`config.mk`:
```
export PLATFORM = ihp-sg13g2
export DESIGN_NAME = mem_port_arbiter
export DESIGN_NICKNAME = d
export VERILOG_FILES = /design/src/rtl/mem_port_arbiter.sv
export SDC_FILE = /design/constraint.sdc
export NUM_CORES = 1
export LEC_CHECK = 0
export BUFFER_PORTS_ARGS = -buffer_cell sg13g2_buf_2
export CAP_MARGIN = 20
export CELL_PAD_IN_SITES_DETAIL_PLACEMENT = 2
export CELL_PAD_IN_SITES_GLOBAL_PLACEMENT = 2
export CORE_ASPECT_RATIO = 2
export CORE_MARGIN = 24
export CORE_UTILIZATION = 32
export CTS_CLUSTER_SIZE = 5
export DETAILED_ROUTE_END_ITERATION = 8
export GPL_ROUTABILITY_DRIVEN = 0
export MAX_ROUTING_LAYER = Metal4
export PLACE_DENSITY = 0.82
export SLEW_MARGIN = 10
export SYNTH_ARGS = -nofsm -noshare
export SYNTH_HDL_FRONTEND = slang
export SYNTH_SLANG_ARGS = --single-unit
```
`constraint.sdc`:
```
create_clock -name clk -period 1.65 [get_ports clk]
set_clock_uncertainty 0.2 [all_clocks]
set_input_delay 0.165 -clock clk [delete_from_list [all_inputs] [get_ports clk]]
set_output_delay 0.165 -clock clk [all_outputs]
set_load 0.02 [all_outputs]
```
`src/rtl/mem_port_arbiter.sv`:
```
// Arbiter sharing one single-port MemReadWrite between fetch (F), data (D)
// and inference readout (I). Presents a req/gnt/ack handshake and hides the
// fixed memory read latency. Every output comes straight from a register.
module mem_port_arbiter #(
  parameter int unsigned READ_LAT   = 3,     // 1..7
  parameter int unsigned INFER_BASE = 6300,
  parameter int unsigned STARVE_LIM = 4      // 1..15
) (
  input  logic        clk,
  input  logic        reset,
  input  logic        req_f,
  input  logic [15:0] addr_f,
  input  logic        req_d,
  input  logic        we_d,
  input  logic [15:0] addr_d,
  input  logic [31:0] wdata_d,
  input  logic        req_i,
  input  logic [9:0]  addr_i,
  output logic        gnt_f,
  output logic        gnt_d,
  output logic        gnt_i,
  output logic        ack_f,
  output logic        ack_d,
  output logic        ack_i,
  output logic [31:0] rdata,
  output logic        busy,
  output logic        mem_en,
  output logic        mem_ren,
  output logic        mem_wen,
  output logic [15:0] mem_addr,
  output logic [31:0] mem_din,
  input  logic [31:0] mem_dout
);

  typedef enum logic [1:0] {IDLE, READ, WRITE, DONE} state_t;
  typedef enum logic [1:0] {PORT_F, PORT_D, PORT_I} port_t;

  localparam logic [2:0]  LAST_CNT  = 3'(READ_LAT - 1);
  localparam logic [3:0]  LIM       = 4'(STARVE_LIM);
  localparam logic [15:0] BASE16    = 16'(INFER_BASE);

  state_t      state, state_nxt;
  port_t       port, port_nxt;
  logic [2:0]  cnt, cnt_nxt;
  logic [3:0]  starve, starve_nxt;

  logic        gnt_f_nxt, gnt_d_nxt, gnt_i_nxt;
  logic        ack_f_nxt, ack_d_nxt, ack_i_nxt;
  logic [31:0] rdata_nxt;
  logic        mem_en_nxt, mem_ren_nxt, mem_wen_nxt;
  logic [15:0] mem_addr_nxt;
  logic [31:0] mem_din_nxt;

  // Inference index mapped into the memory map; the 16-bit add wraps mod 65536.
  logic [15:0] infer_addr;
  assign infer_addr = {6'd0, addr_i} + BASE16;

  // Arbitration winner: I jumps the queue once it has starved long enough.
  logic pick_i, pick_d, pick_f;
  assign pick_i = req_i && ((starve == LIM) || (!req_d && !req_f));
  assign pick_d = !pick_i && req_d;
  assign pick_f = !pick_i && !req_d && req_f;

  // Next-state and next-output logic for the access sequencer.
  always_comb begin
    // NOTE: every signal gets a default before the case so no path leaves it
    // unassigned; otherwise synthesis infers a latch to hold the old value.
    state_nxt    = state;
    port_nxt     = port;
    cnt_nxt      = cnt;
    starve_nxt   = starve;
    gnt_f_nxt    = 1'b0;
    gnt_d_nxt    = 1'b0;
    gnt_i_nxt    = 1'b0;
    ack_f_nxt    = 1'b0;
    ack_d_nxt    = 1'b0;
    ack_i_nxt    = 1'b0;
    rdata_nxt    = rdata;
    mem_en_nxt   = 1'b0;
    mem_ren_nxt  = 1'b0;
    mem_wen_nxt  = 1'b0;
    mem_addr_nxt = 16'd0;
    mem_din_nxt  = 32'd0;

    unique case (state)
      IDLE: begin
        if (pick_i || pick_d || pick_f) begin
          cnt_nxt    = 3'd0;
          mem_en_nxt = 1'b1;
          if (pick_i) begin
            starve_nxt   = 4'd0;
            port_nxt     = PORT_I;
            gnt_i_nxt    = 1'b1;
            mem_ren_nxt  = 1'b1;
            mem_addr_nxt = infer_addr;
            state_nxt    = READ;
          end else begin
            // I lost this round while asking: one step closer to top priority.
            if (req_i && starve != LIM) starve_nxt = starve + 4'd1;
            if (pick_d) begin
              port_nxt     = PORT_D;
              gnt_d_nxt    = 1'b1;
              mem_addr_nxt = addr_d;
              if (we_d) begin
                mem_wen_nxt = 1'b1;
                mem_din_nxt = wdata_d;
                state_nxt   = WRITE;
              end else begin
                mem_ren_nxt = 1'b1;
                state_nxt   = READ;
              end
            end else begin
              port_nxt     = PORT_F;
              gnt_f_nxt    = 1'b1;
              mem_ren_nxt  = 1'b1;
              mem_addr_nxt = addr_f;
              state_nxt    = READ;
            end
          end
        end
      end
      READ: begin
        if (cnt == LAST_CNT) begin
          rdata_nxt = mem_dout;
          ack_f_nxt = (port == PORT_F);
          ack_d_nxt = (port == PORT_D);
          ack_i_nxt = (port == PORT_I);
          cnt_nxt   = 3'd0;
          state_nxt = DONE;
        end else begin
          cnt_nxt      = cnt + 3'd1;
          mem_en_nxt   = 1'b1;
          mem_ren_nxt  = 1'b1;
          mem_addr_nxt = mem_addr;
        end
      end
      WRITE: begin
        ack_d_nxt = 1'b1;
        state_nxt = DONE;
      end
      DONE: begin
        state_nxt = IDLE;
      end
      default: state_nxt = IDLE;
    endcase
  end

  // State and output registers with synchronous active-low reset.
  always_ff @(posedge clk) begin
    // NOTE: sequential state uses non-blocking assignments so every register
    // sees pre-edge values, independent of statement order.
    if (!reset) begin
      state    <= IDLE;
      port     <= PORT_F;
      cnt      <= 3'd0;
      starve   <= 4'd0;
      gnt_f    <= 1'b0;
      gnt_d    <= 1'b0;
      gnt_i    <= 1'b0;
      ack_f    <= 1'b0;
      ack_d    <= 1'b0;
      ack_i    <= 1'b0;
      rdata    <= 32'd0;
      busy     <= 1'b0;
      mem_en   <= 1'b0;
      mem_ren  <= 1'b0;
      mem_wen  <= 1'b0;
      mem_addr <= 16'd0;
      mem_din  <= 32'd0;
    end else begin
      state    <= state_nxt;
      port     <= port_nxt;
      cnt      <= cnt_nxt;
      starve   <= starve_nxt;
      gnt_f    <= gnt_f_nxt;
      gnt_d    <= gnt_d_nxt;
      gnt_i    <= gnt_i_nxt;
      ack_f    <= ack_f_nxt;
      ack_d    <= ack_d_nxt;
      ack_i    <= ack_i_nxt;
      rdata    <= rdata_nxt;
      busy     <= (state_nxt != IDLE);
      mem_en   <= mem_en_nxt;
      mem_ren  <= mem_ren_nxt;
      mem_wen  <= mem_wen_nxt;
      mem_addr <= mem_addr_nxt;
      mem_din  <= mem_din_nxt;
    end
  end

endmodule

```
`ihp-sg13g2_excerpts/config.mk`:
```
# From ihp-sg13g2/config.mk (excerpt)
# The design's config.mk overrides what is set with ?=.
export DONT_USE_CELLS += \
sg13g2_lgcp_1 \
sg13g2_sighold \
sg13g2_slgcp_1 \
sg13g2_dfrbp_2
export IO_PLACER_V ?= Metal2
export IO_PLACER_H ?= Metal3
export MIN_ROUTING_LAYER    ?= Metal2
export MAX_ROUTING_LAYER    ?= Metal5
```
`ihp-sg13g2_excerpts/tech.lef`:
```
# From ihp-sg13g2/lef/sg13g2_tech.lef (excerpt)
LAYER Metal2
  TYPE ROUTING ;
  DIRECTION VERTICAL ;
  PITCH 0.48 ;
  WIDTH 0.20 ;
END Metal2
LAYER Metal3
  TYPE ROUTING ;
  DIRECTION HORIZONTAL ;
  PITCH 0.42 ;
  WIDTH 0.20 ;
END Metal3
LAYER Metal4
  TYPE ROUTING ;
  DIRECTION VERTICAL ;
  PITCH 0.48 ;
  WIDTH 0.20 ;
END Metal4
LAYER Metal5
  TYPE ROUTING ;
  DIRECTION HORIZONTAL ;
  PITCH 0.42 ;
  WIDTH 0.20 ;
END Metal5
# From ihp-sg13g2/lef/sg13g2_stdcell.lef (excerpt)
SITE CoreSite
  CLASS CORE ;
  SIZE 0.48 BY 3.78 ;
END CoreSite
```
`ihp-sg13g2_excerpts/setRC.tcl`:
```
# From ihp-sg13g2/setRC.tcl (excerpt)
# kohm/um and pF/um, for estimates until the routed wires are extracted.
set_layer_rc -layer Metal2 -resistance 2.53519E-03 -capacitance 1.69121E-04
set_layer_rc -layer Metal3 -resistance 1.54329E-03 -capacitance 1.82832E-04
set_layer_rc -layer Metal4 -resistance 6.31424E-04 -capacitance 1.66454E-04
set_layer_rc -layer Metal5 -resistance 6.84051E-04 -capacitance 8.57431E-05
set_wire_rc -signal -resistance 2.07259E-03 -capacitance 1.73072E-04
set_wire_rc -clock -resistance 2.48603E-03 -capacitance 1.44812E-04
```
`ihp-sg13g2_excerpts/cells.lib`:
```
/* An excerpt, not the whole library; the values are those that the flow read. It holds, for a
   selection of cell families, the type with the most total area after synthesis of run 1. Some
   cells of the worst setup path after synthesis of run 1 are included. Some of that path's arcs
   have their delay table, in full. Where several tables fit an arc's edges, the slowest sets its
   delay; tables that set no delay on this path are left out. Other cells, attributes and tables are
   omitted. */
/* ihp-sg13g2/lib/sg13g2_stdcell_typ_1p20V_25C.lib */
library (sg13g2_stdcell_typ_1p20V_25C) {
  delay_model : table_lookup;
  capacitive_load_unit (1,pf);
  leakage_power_unit : "1pW";
  time_unit : "1ns";
  voltage_unit : "1V";
  input_threshold_pct_fall : 50;
  input_threshold_pct_rise : 50;
  nom_temperature : 25;
  nom_voltage : 1.2;
  output_threshold_pct_fall : 50;
  output_threshold_pct_rise : 50;
  slew_lower_threshold_pct_fall : 20;
  slew_lower_threshold_pct_rise : 20;
  slew_upper_threshold_pct_fall : 80;
  slew_upper_threshold_pct_rise : 80;
  operating_conditions (sg13g2_stdcell_typ_1p20V_25C) {
    process : 1;
    temperature : 25;
    voltage : 1.2;
  }
  lu_table_template (TIMING_DELAY_7x7ds1) {
    variable_1 : input_net_transition;
    variable_2 : total_output_net_capacitance;
  }
  cell (sg13g2_a21oi_1) {
    area : 9.072;
    cell_leakage_power : 114.477;
    pin (Y) {
      direction : "output";
      function : "!((A1*A2)+B1)";
    }
    pin (A1) {
      direction : "input";
      capacitance : 0.00301392;
      rise_capacitance : 0.00298592;
      fall_capacitance : 0.00304192;
    }
    pin (A2) {
      direction : "input";
      capacitance : 0.00304949;
      rise_capacitance : 0.00309582;
      fall_capacitance : 0.00300316;
    }
    pin (B1) {
      direction : "input";
      capacitance : 0.00287829;
      rise_capacitance : 0.0029488;
      fall_capacitance : 0.00280779;
    }
  }
  cell (sg13g2_buf_8) {
    area : 23.5872;
    pin (X) {
      direction : "output";
      function : "A";
      timing () {
        related_pin : "A";
        timing_sense : positive_unate;
        timing_type : combinational;
        cell_fall (TIMING_DELAY_7x7ds1) {
          index_1 ("0.0186, 0.0966, 0.174, 0.3294, 0.6408, 1.263, 2.5074");
          index_2 ("0.001, 0.1872, 0.312, 0.5184, 0.864, 1.44, 2.4");
          values ( \
            "0.0630408, 0.128584, 0.164302, 0.222447, 0.319423, 0.480942, 0.749679", \
            "0.100198, 0.166951, 0.202729, 0.260967, 0.357986, 0.519298, 0.787991", \
            "0.124937, 0.193854, 0.229647, 0.287936, 0.384826, 0.546217, 0.814808", \
            "0.160674, 0.234479, 0.270332, 0.328381, 0.425315, 0.58644, 0.855168", \
            "0.209615, 0.292884, 0.329405, 0.386781, 0.483137, 0.643491, 0.912004", \
            "0.270826, 0.368124, 0.405768, 0.465241, 0.5607, 0.720198, 0.98756", \
            "0.347584, 0.465706, 0.509064, 0.569767, 0.666411, 0.82741, 1.09411" \
          );
        }
      }
    }
    pin (A) {
      direction : "input";
      capacitance : 0.00856578;
      rise_capacitance : 0.00870885;
      fall_capacitance : 0.00842272;
    }
  }
  cell (sg13g2_dfrbpq_1) {
    area : 48.9888;
    cell_leakage_power : 510.516;
    pin (Q) {
      direction : "output";
      function : "IQ";
      timing () {
        related_pin : "CLK";
        timing_sense : non_unate;
        timing_type : rising_edge;
        cell_fall (TIMING_DELAY_7x7ds1) {
          index_1 ("0.0186, 0.0966, 0.174, 0.3294, 0.6408, 1.263, 2.5074");
          index_2 ("0.001, 0.0234, 0.039, 0.0648, 0.108, 0.18, 0.3");
          values ( \
            "0.154285, 0.209118, 0.243731, 0.300859, 0.396453, 0.555453, 0.820278", \
            "0.191894, 0.246853, 0.281603, 0.338701, 0.434144, 0.593605, 0.857955", \
            "0.217177, 0.272107, 0.306819, 0.363899, 0.459339, 0.618299, 0.883161", \
            "0.253708, 0.308658, 0.343414, 0.400468, 0.495945, 0.654813, 0.919667", \
            "0.304544, 0.359502, 0.394272, 0.451322, 0.546755, 0.705678, 0.97054", \
            "0.373717, 0.428682, 0.463415, 0.520528, 0.615938, 0.774976, 1.03977", \
            "0.460282, 0.51517, 0.549932, 0.607023, 0.702482, 0.861511, 1.12629" \
          );
        }
      }
    }
    pin (CLK) {
      direction : "input";
      capacitance : 0.00276968;
      rise_capacitance : 0.00296935;
      fall_capacitance : 0.00253673;
    }
    pin (D) {
      direction : "input";
      capacitance : 0.00141962;
      rise_capacitance : 0.00140953;
      fall_capacitance : 0.00142972;
    }
    pin (RESET_B) {
      direction : "input";
      capacitance : 0.00508666;
      rise_capacitance : 0.00509659;
      fall_capacitance : 0.00507838;
    }
    ff (IQ,IQN) {
      clear : "RESET_B'";
      clocked_on : "CLK";
      next_state : "D";
    }
  }
  cell (sg13g2_inv_1) {
    area : 5.4432;
    cell_leakage_power : 63.0032;
    pin (Y) {
      direction : "output";
      function : "!(A)";
    }
    pin (A) {
      direction : "input";
      capacitance : 0.00286745;
      rise_capacitance : 0.0029192;
      fall_capacitance : 0.00281571;
    }
  }
  cell (sg13g2_nand2b_1) {
    area : 9.072;
    cell_leakage_power : 128.618;
    pin (Y) {
      direction : "output";
      function : "!(!A_N*B)";
    }
    pin (A_N) {
      direction : "input";
      capacitance : 0.00224218;
      rise_capacitance : 0.0022721;
      fall_capacitance : 0.00221226;
    }
    pin (B) {
      direction : "input";
      capacitance : 0.00302537;
      rise_capacitance : 0.00314371;
      fall_capacitance : 0.00290704;
    }
  }
  cell (sg13g2_nor3_2) {
    area : 16.3296;
    cell_leakage_power : 185.71;
    pin (Y) {
      direction : "output";
      function : "!(A+B+C)";
    }
    pin (A) {
      direction : "input";
      capacitance : 0.00575969;
      rise_capacitance : 0.00569391;
      fall_capacitance : 0.00582547;
    }
    pin (B) {
      direction : "input";
      capacitance : 0.0057518;
      rise_capacitance : 0.00575015;
      fall_capacitance : 0.00575344;
    }
    pin (C) {
      direction : "input";
      capacitance : 0.00557185;
      rise_capacitance : 0.00574315;
      fall_capacitance : 0.00540054;
    }
  }
  cell (sg13g2_o21ai_1) {
    area : 9.072;
    pin (Y) {
      direction : "output";
      function : "!((A1+A2)*B1)";
      timing () {
        related_pin : "B1";
        timing_sense : negative_unate;
        timing_type : combinational;
        when : "(!A1 * A2)";
        cell_fall (TIMING_DELAY_7x7ds1) {
          index_1 ("0.0186, 0.0966, 0.174, 0.3294, 0.6408, 1.263, 2.5074");
          index_2 ("0.001, 0.0234, 0.039, 0.0648, 0.108, 0.18, 0.3");
          values ( \
            "0.0305325, 0.125421, 0.189685, 0.295857, 0.473533, 0.769475, 1.2627", \
            "0.0513187, 0.164905, 0.230136, 0.336448, 0.514298, 0.81075, 1.30396", \
            "0.0623565, 0.198658, 0.268314, 0.376429, 0.554242, 0.850408, 1.34397", \
            "0.0764785, 0.250706, 0.332275, 0.450627, 0.633447, 0.929889, 1.42266", \
            "0.0946925, 0.325776, 0.429484, 0.57201, 0.778373, 1.08925, 1.58432", \
            "0.116567, 0.429012, 0.565673, 0.750947, 1.00547, 1.36629, 1.89842", \
            "0.139551, 0.558188, 0.747135, 0.995308, 1.33004, 1.78661, 2.42144" \
          );
        }
      }
    }
    pin (A1) {
      direction : "input";
      capacitance : 0.00337155;
      rise_capacitance : 0.00346418;
      fall_capacitance : 0.00327892;
    }
    pin (A2) {
      direction : "input";
      capacitance : 0.0033406;
      rise_capacitance : 0.00352754;
      fall_capacitance : 0.00315366;
    }
    pin (B1) {
      direction : "input";
      capacitance : 0.00320963;
      rise_capacitance : 0.00329962;
      fall_capacitance : 0.00311964;
    }
  }
}
```
Cells and area after synthesis of run 1, for the excerpt's cell types --
Instances and area:
- dfrbpq_1 | number 101, total area 4947.9 um2
- a21oi_1 | number 60, total area 544.3 um2
- nand2b_1 | number 39, total area 353.8 um2
- nor3_2 | number 19, total area 310.3 um2
- inv_1 | number 46, total area 250.4 um2
- buf_8 | number 9, total area 212.3 um2
- o21ai_1 | number 12, total area 108.9 um2
- other types (24) | number 211, total area 2057.0 um2
- all cells | number 497, total area 8784.8 um2

Slew, load and delay along the worst setup path after synthesis of run 1 --
No wires, ideal clock.
Start of the path: path kind reg2reg, clock arrival at the launching flip-flop 0.0000 ns
Arcs:
- dfrbpq_1 | arc CLK to Q, edge in and out rise to fall, input slew 0.0000 ns, fanout 1, output load 0.0036 pF, arc delay 0.1515 ns, arrival at the output 0.1515 ns
- buf_4 | arc A to X, edge in and out fall to fall, input slew 0.0218 ns, fanout 9, output load 0.0280 pF, arc delay 0.0827 ns, arrival at the output 0.2342 ns
- or2_1 | arc A to X, edge in and out fall to fall, input slew 0.0361 ns, fanout 1, output load 0.0036 pF, arc delay 0.1067 ns, arrival at the output 0.3409 ns
- buf_4 | arc A to X, edge in and out fall to fall, input slew 0.0298 ns, fanout 8, output load 0.0259 pF, arc delay 0.0851 ns, arrival at the output 0.4261 ns
- nor2_1 | arc B to Y, edge in and out fall to rise, input slew 0.0348 ns, fanout 2, output load 0.0059 pF, arc delay 0.0696 ns, arrival at the output 0.4956 ns
- o21ai_1 | arc B1 to Y, edge in and out rise to fall, input slew 0.0713 ns, fanout 1, output load 0.0036 pF, arc delay 0.0568 ns, arrival at the output 0.5524 ns
- buf_4 | arc A to X, edge in and out fall to fall, input slew 0.0517 ns, fanout 7, output load 0.0374 pF, arc delay 0.1037 ns, arrival at the output 0.6562 ns
- buf_8 | arc A to X, edge in and out fall to fall, input slew 0.0437 ns, fanout 10, output load 0.0548 pF, arc delay 0.0940 ns, arrival at the output 0.7502 ns
- nor3_1 | arc B to Y, edge in and out fall to rise, input slew 0.0366 ns, fanout 1, output load 0.0014 pF, arc delay 0.0808 ns, arrival at the output 0.8310 ns
End of the path: data arrival time 0.8310 ns, data required time 1.3145 ns, slack 0.4835 ns

==> results of run 1 <==
power by group:
part | switching, mW | internal (mW)
Clock | 0.791 | 1.47
Sequential | 0.0399 | 3.43
Combinational | 0.416 | 0.358
Total | 1.25 | 5.26
worst min-delay path, cell delays in order:
cell and delay (ps):
buf_2 60, a21oi_1 70, nor3_1 50, a22oi_1 60
a21oi_1 60
cell usage after synthesis (all sizes together) (9+ instances only):
library cell,n,area (um^2)
a21oi,62,573.4
a22oi,14,151.9
buf,37,460.9
dfrbpq,101,4948
inv,46,250.4
mux2,9,163.3
nand2,48,348.4
nand2b,39,353.8
nand3,17,154.2
nor2,19,152.4
nor2b,10,94.35
nor3,43,528.0
o21ai,12,108.9
registers in the layout (all words and copies together), names as in the netlist, 2 cells and up:
name	flops
cnt	3
starve	4
mem_addr	16
rdata	32
port	2
mem_din	32
state	2
layout make-up:
type / instances / area share
timing repair buffer: 347 / 0.2810
multi-input combinational: 312 / 0.2281
tie: 101 / 0.05337
inverter: 46 / 0.01836
sequential: 101 / 0.3602
clock inverter: 11 / 0.004359
clock buffer: 17 / 0.05456
stage by stage:
stage / hold slack, ps / util / cells / cell area [um^2]
floorplan: 52.44 / - / 597 / 9511
global placement: 71.05 / 0.4200 / 811 / 11340
detailed placement: 73.68 / 0.4200 / 811 / 11340
CTS: 3.454 / 0.5080 / 935 / 13720
global route: 25.83 / 0.5086 / 935 / 13740
finish: 21.22 / 0.5086 / 935 / 13740
what timing repair did:
item                                    CTS  global route
endpoints found under the setup margin    0             3
resized for setup                         0             3
hold buffers                             96             0
endpoints found under the hold margin    80             0
layout by cell type (no fill, tap or decap), drive strengths merged:
master	instances
buf	268
dfrbpq	101
tiehi	101
dlygate4sd3	96
a21oi	62
inv	57
nand2	48
nor3	43
nand2b	39
nor2	19
nand3	17
a22oi	14
o21ai	12
nor2b	10
mux2	9
or3	7
nand4	7
and3	5
nor4	5
a221oi	4
a21o	3
or4	3
xnor2	2
xor2	2
or2	1
logic make-up after synthesis:
kind of cell,count (synthesis),synth area share
buf+inv,83,0.08096
simple gates,204,0.2239
other cells,1,0.0008262
compound gates,95,0.1059
mux,9,0.01859
flops,101,0.5632
xor+xnor,4,0.006609
path summary, 6_finish.rpt:
kind                                 from     endpoint  slack (ps)  cells past startpoint
worst max-delay path            starve[2]  mem_din[11]         100                      6
worst min-delay path            addr_f[7]  mem_addr[7]          20                      5
worst max register to register  starve[2]  mem_din[11]         100                      6
worst min register to register    port[1]        ack_f          90                      1
layer usage:
metal	up-vias	share of wire	global-route usage
Metal1	2517	-	-
Metal2	2457	0.58	0.2687
Metal3	108	0.39	0.1328
Metal4	0	0.026	0.004065
Metal5	-	0	-
==> results.cfg, run 1 <==
[run_status]
status = complete, but fails checks
violations = fanout limit

[timing]
fin_crit_sh = 0.9411
slew_headroom = 0.8406
max_freq_ghz = 0.6440
finalSetupViolCount = 0
maxSlewViolCount = 0
worst_pin_slew_ps = 399.7
setup_ws_ps = 97.21
rsz0062_at_grt = false
finalHoldViolations = 0
fin_crit_ps = 1553
drv_fanout = 1
tns_ps = 0

[cts]
cts_buffers = 17
clkTransAtPathRegs_ps = 30
clkLatencyLatePin_ps = 300
cts.htree.levels = 4
cts_setup_buffers = 0
cts_sinks = 101
cts_max_path_buffers = 2
cts_tree = built
cts_root_buf = buf_8

[detailed_routing]
post_drt_via_cell_ratio = 5.435
wl_metal2_um = 19840
routed_wl_um = 34160
metal3_length_um = 13420
drc = 0
metal4_length_um = 905
detail-route-antenna-nets = 0
first_pass_iters = 4
detail_route.iter0.violations = 277
num_vias = 5082
wl_per_cell_um = 36.54

[finish]
nFillCells = 1684
layout.nets = 1038
seq_area_mm2 = 0.004948
syn2layout_area_growth_pct = 56.34
n_antenna_cell = 0
multiInputGateArea_mm2 = 0.003133
drive_gt1_frac = 0.2770

[global_route]
track_usage = 0.1350
grt_pass1_vias = 5530
antenna_found_initial = 0
grt_pass1_wl_um = 48960
grt_overflow = 0
grt_start_max_net_pins = 17

[critical_path]
timing_worst_setup_path_type = flip-flop to flip-flop
start_kind = flip-flop
cp_slowest_cell = buf_1
end_kind = flip-flop
path_cells = nor2b_2, a21oi_2, o21ai_1, buf_4, buf_1, nor3_2
max_stage_delay_ps = 230
cp.required_ps = 1620
cp_max_fo = 8
arrival_ps = 1520
crit_family = buffers and inverters
crit_buf_inv = 2

[floorplan]
die_h_um = 282.3
start_util = 0.3253
io_pins = 202
tap_cells = 0
dieWidth_um = 165.2
core_area_mm2 = 0.02701
row_count = 61
die_area_mm2 = 0.04663

[place]
port_buffers = 201
post-place-ws_ps = 182.4
dp_hpwl_um = 22850

[power]
p_leak_nw = 918.2
power_mw = 6.513
peakVddDrop_mv = 29.34
pwr_density_cell_mw_per_mm2 = 474.2

[job]
max-cap-violations = 0

[logic_synthesis]
synth_warnings = 1
synth-seq-area-share = 0.5632
ys_seq_elements = 101
syn_area_mm2 = 0.008785
synth_cells = 497
ys_types = 31
avgSynthCellArea_um2 = 17.68
ys.flop_type = dfrbpq_1

[min_path]
hold_class = primary input to flip-flop
(Power assumes the default switching activity.)
==> inputs of run 2 (changes only) <==
- HOLD_SLACK_MARGIN: unset -> 0.06
==> results.cfg, run 2 (synthesized netlist as in run 1, its figures left out) <==
[timing]
slew_headroom = 0.8288
maxSlewViolCount = 0
drv_fanout = 1
rsz0062_at_grt = false
finalSetupViolCount = 0
finalHoldViolations = 0
fin_crit_ps = 1603
tns_ps = 0
whs_ps = 89.48
worst_pin_slew_ps = 429.2
max_freq_ghz = 0.6239
fin_crit_sh = 0.9714

[global_route]
grt_pass1_wl_um = 51910
grt_overflow = 0
antenna_found_initial = 0
track_usage = 0.1447
grt_start_max_net_pins = 17
grt_pass1_vias = 5714

[detailed_routing]
first_pass_iters = 5
wl_per_cell_um = 38.52
post_drt_via_cell_ratio = 5.666
metal4_length_um = 1315
detail-route-antenna-nets = 0
metal3_length_um = 14230
detail_route.iter0.violations = 353
drc = 0
wl_metal2_um = 21080
routed_wl_um = 36630
num_vias = 5388

[place]
dp_hpwl_um = 22850
port_buffers = 201

[floorplan]
tap_cells = 0
io_pins = 202
die_h_um = 282.3
die_area_mm2 = 0.04663
start_util = 0.3253
dieWidth_um = 165.2
row_count = 61
core_area_mm2 = 0.02701

[critical_path]
rr_endpoint = mem_addr[6]
timing_worst_setup_path_type = primary input to flip-flop
crit_family = buffers and inverters
max_stage_delay_ps = 430
crit_end = mem_addr[1]
cp_slowest_cell = dlygate4sd3_1
arrival_ps = 1570
crit_buf_inv = 3
regToRegSetupSlack_ps = 90
startpoint = req_f
cp_max_fo = 5
cp.depth = 7
end_kind = flip-flop
r2r_cells = 6
path_cells = buf_2, buf_1, nor2b_1, a22oi_1, dlygate4sd3_1, or3_1, a21oi_1
start_kind = primary input
worstReg2RegStart = state[1]
cp.required_ps = 1620

[power]
peakVddDrop_mv = 30.71
p_leak_nw = 902.8
pwr_density_cell_mw_per_mm2 = 471.2

[run_status]
status = complete, but fails checks
violations = fanout limit

[cts]
cts_tree = built
cts_root_buf = buf_8
clkTransAtPathRegs_ps = 30
cts.htree.levels = 4
cts_buffers = 17
clkLatencyLatePin_ps = 300
cts_sinks = 101
cts_setup_buffers = 0
cts_max_path_buffers = 2

[finish]
layout_common_cells = buf_2 (207), dlygate4sd3_1 (112), tiehi (101)
layout.nets = 1054
drive_gt1_frac = 0.2734
reg_top3 = mem_din: 32 flops, rdata: 32 flops, mem_addr: 16 flops
layout_commonest_cell = buf_2
syn2layout_area_growth_pct = 59.21
n_antenna_cell = 0

[min_path]
hold_class = flip-flop to flip-flop

[job]
max-cap-violations = 0
run 2: what timing repair did:
action / in CTS / in global routing
setup endpoints to repair: 0 / 5
hold buffers: 113 / 0
resized for setup: 0 / 4
hold endpoints to repair: 87 / 0
run 2: worst reg2reg max path: stages (launching register included):
cell and delay (ps):
dfrbpq_1 220, or2_2 190, buf_2 140, nor3_1 120
dlygate4sd3_1 400, a22oi_1 60, a21oi_1 100
run 2: through the flow:
step	area [um^2]	worst slack, ps	std cells	util	total power, mW
floorplan	9511	483.5	597	-	3.829
detailed placement	11340	182.4	811	0.4200	4.086
CTS	14000	48.12	952	0.5183	6.526
global route	13990	1.162	951	0.5179	6.776
finish	13990	47.24	951	0.5179	6.591
global placement	11340	268.7	811	0.4200	4.059
run 2: per-layer routing:
metal / GRT usage / part of all wire
Metal2: 0.2923 / 0.58
Metal3: 0.1392 / 0.39
Metal4: 0.003876 / 0.036
Metal5: - / 0
run 2: area by class of cell:
class / instances / area (um^2)
Fill cell: 1687 / 13020
Sequential cell: 101 / 4950
Timing Repair Buffer: 363 / 4122
Multi-Input combinational cell: 312 / 3121
Clock buffer: 17 / 749.3
Tie cell: 101 / 733.0
Inverter: 46 / 252.2
Clock inverter: 11 / 59.88
run 2: report_power, final:
group | switching, mW | internal, mW
registers | 0.0427 | 3.44
clock network | 0.820 | 1.47
logic | 0.431 | 0.388
total | 1.29 | 5.30
run 2: worst min-delay path by stage:
stage,start,depth (start not counted),to
2_1_floorplan,port[1],1,ack_f
3_3_place_gp,port[1],1,ack_f
5_1_grt,req_f,4,starve[1]
3_5_place_dp,port[1],1,ack_f
6_report,port[1],1,ack_f
4_1_cts,req_f,4,starve[1]
==> inputs of run 3 (changes only) <==
--- a/config.mk
+++ b/config.mk
@@ -8,3 +8,3 @@
 export BUFFER_PORTS_ARGS = -buffer_cell sg13g2_buf_2
-export CAP_MARGIN = 20
+export CAP_MARGIN = 40
 export CELL_PAD_IN_SITES_DETAIL_PLACEMENT = 2
@@ -13,3 +13,3 @@
 export CORE_MARGIN = 24
-export CORE_UTILIZATION = 32
+export CORE_UTILIZATION = 29
 export CTS_CLUSTER_SIZE = 5
@@ -19,3 +19,3 @@
 export MAX_ROUTING_LAYER = Metal4
-export PLACE_DENSITY = 0.82
+export PLACE_DENSITY = 0.78
 export SLEW_MARGIN = 10
==> constraint.sdc (replaced) <==
create_clock -name clk -period 1.3 [get_ports clk]
set_clock_uncertainty 0.2 [all_clocks]
set_input_delay 0.26 -clock clk [delete_from_list [all_inputs] [get_ports clk]]
set_output_delay 0.26 -clock clk [all_outputs]
set_load 0.02 [all_outputs]
==> results.cfg, run 3 (synthesized netlist as in run 1, its figures left out) <==
[finish]
drive_gt1_frac = 0.3292
nFillCells = 1868
syn2layout_area_growth_pct = 59.21
multiInputGateArea_mm2 = 0.003221
layout.nets = 1060
layout_commonest_cell = buf_2
stdcell_area_mm2 = 0.01399
seq_area_mm2 = 0.004957
reg_top3 = mem_din: 32 flops, rdata: 32 flops, mem_addr: 16 flops
layout_common_cells = buf_2 (234), tiehi (101), dfrbpq_1 (96)
n_antenna_cell = 0

[detailed_routing]
detail-route-antenna-nets = 0
post_drt_via_cell_ratio = 5.271
drc = 0
detail_route.iter0.violations = 241
num_vias = 5044
first_pass_iters = 4
routed_wl_um = 32570
wl_per_cell_um = 34.03

[global_route]
grt_pass1_vias = 5674
track_usage = 0.1208
antenna_found_initial = 0
grt_pass1_wl_um = 47570
grt_start_max_net_pins = 17
grt_overflow = 0

[floorplan]
row_count = 64
start_util = 0.2955
die_h_um = 294.1
dieWidth_um = 171.1
die_area_mm2 = 0.05032
tap_cells = 0
core_area_mm2 = 0.02973
io_pins = 202

[power]
p_clk_frac = 0.344
power_frac_comb = 0.124
pwr_density_cell_mw_per_mm2 = 593.6
p_sw_mw = 1.574
pwr-share-seq = 0.532
p_int_mw = 6.727
swShare = 0.1896
peakVddDrop_mv = 15.80
p_leak_nw = 1077

[cts]
cts_sinks = 101
cts_buffers = 17
clkTransAtPathRegs_ps = 30
clkLatencyLatePin_ps = 300
cts_tree = built
cts.htree.levels = 4
cts_max_path_buffers = 2
cts_root_buf = buf_8

[critical_path]
cp_max_fo = 7
end_kind = flip-flop
crit_family = buffers and inverters
timing_worst_setup_path_type = primary input to flip-flop
start_kind = primary input
cp_slowest_cell = dlygate4sd3_1
cp.required_ps = 1260
path_cells = dlygate4sd3_1, buf_2, nand2_1, buf_4, buf_2, nor3_1
crit_buf_inv = 4
arrival_ps = 1240
crit_top_cell = buf_2
max_stage_delay_ps = 360

[timing]
setup_ws_ps = 18.39
fin_crit_ps = 1282
rsz0062_at_grt = true
finalHoldViolations = 0
drv_fanout = 1
slew_headroom = 0.8978
max_freq_ghz = 0.7803
worst_pin_slew_ps = 256.2
maxSlewViolCount = 0
fin_crit_sh = 0.9859
finalSetupViolCount = 0

[job]
max-cap-violations = 0

[place]
dp_hpwl_um = 23710
post-place-ws_ps = -90.47
placed_cell_area_mm2 = 0.01168
port_buffers = 201

[run_status]
violations = fanout limit
status = complete, but fails checks

[min_path]
hold_class = primary input to flip-flop
run 3: changes by cell type in the layout (fill, tap and decap cells not counted), sizes merged:
cell	delta
buf	+40
dlygate4sd3	-34
run 3: layout make-up:
type | instances | share of cell area
Timing Repair Buffer | 369 | 0.2872
Tie cell | 101 | 0.05241
Multi-Input combinational cell | 312 | 0.2303
Inverter | 46 | 0.01790
Clock inverter | 11 | 0.004281
Sequential cell | 101 | 0.3544
Clock buffer | 17 | 0.05357
run 3: worst reg2reg max path: cells and delay by family (launching register included):
family	cells	stage delay [ps]
buf+inv	2	260
compound gates	2	250
simple gates	2	230
flops	1	190
run 3: repair_timing:
item,CTS,global route
endpoints found under the hold margin,73,0
setup endpoints to repair,5,70
hold buffers,78,0
pin swaps,2,5
setup buffers,1,7
resized for setup,1,39
run 3: path summary, 6_finish.rpt:
path | from | endpoint | slack, ps | cells after the start
min | addr_d[15] | mem_addr[15] | 90 | 4
min reg2reg | port[1] | ack_f | 100 | 1
max reg2reg | starve[2] | mem_din[18] | 70 | 6
max | we_d | mem_din[27] | 20 | 6
run 3: power groups by stage:
stage	clock, mW	combinational (mW)	sequential (mW)
4_1_cts	2.93	0.964	4.41
5_1_grt	3.04	1.12	4.42
6_report	2.86	1.03	4.41
3_5_place_dp	0	0.811	4.45
2_1_floorplan	0	0.373	4.49
3_3_place_gp	0	0.785	4.44
run 3: metrics by stage:
| step | TNS (ps) | utilization | total power, mW | hold slack, ps | std cells |
|---|---|---|---|---|---|
| floorplan | 0 | - | 4.860 | 52.44 | 597 |
| global placement | -27.21 | 0.3928 | 5.226 | 81.43 | 843 |
| detailed placement | -431.7 | 0.3928 | 5.258 | 92.54 | 843 |
| CTS | 0 | 0.4635 | 8.300 | 61.75 | 950 |
| global route | -45.09 | 0.4705 | 8.581 | 78.43 | 957 |
| finish | 0 | 0.4705 | 8.302 | 86.27 | 957 |
run 3: layer usage:
metal	global-route usage	up-vias	wire, um
Metal5	-	-	0
Metal4	0	0	381
Metal3	0.1250	61	13490
Metal2	0.2363	2418	18700
Metal1	-	2565	-
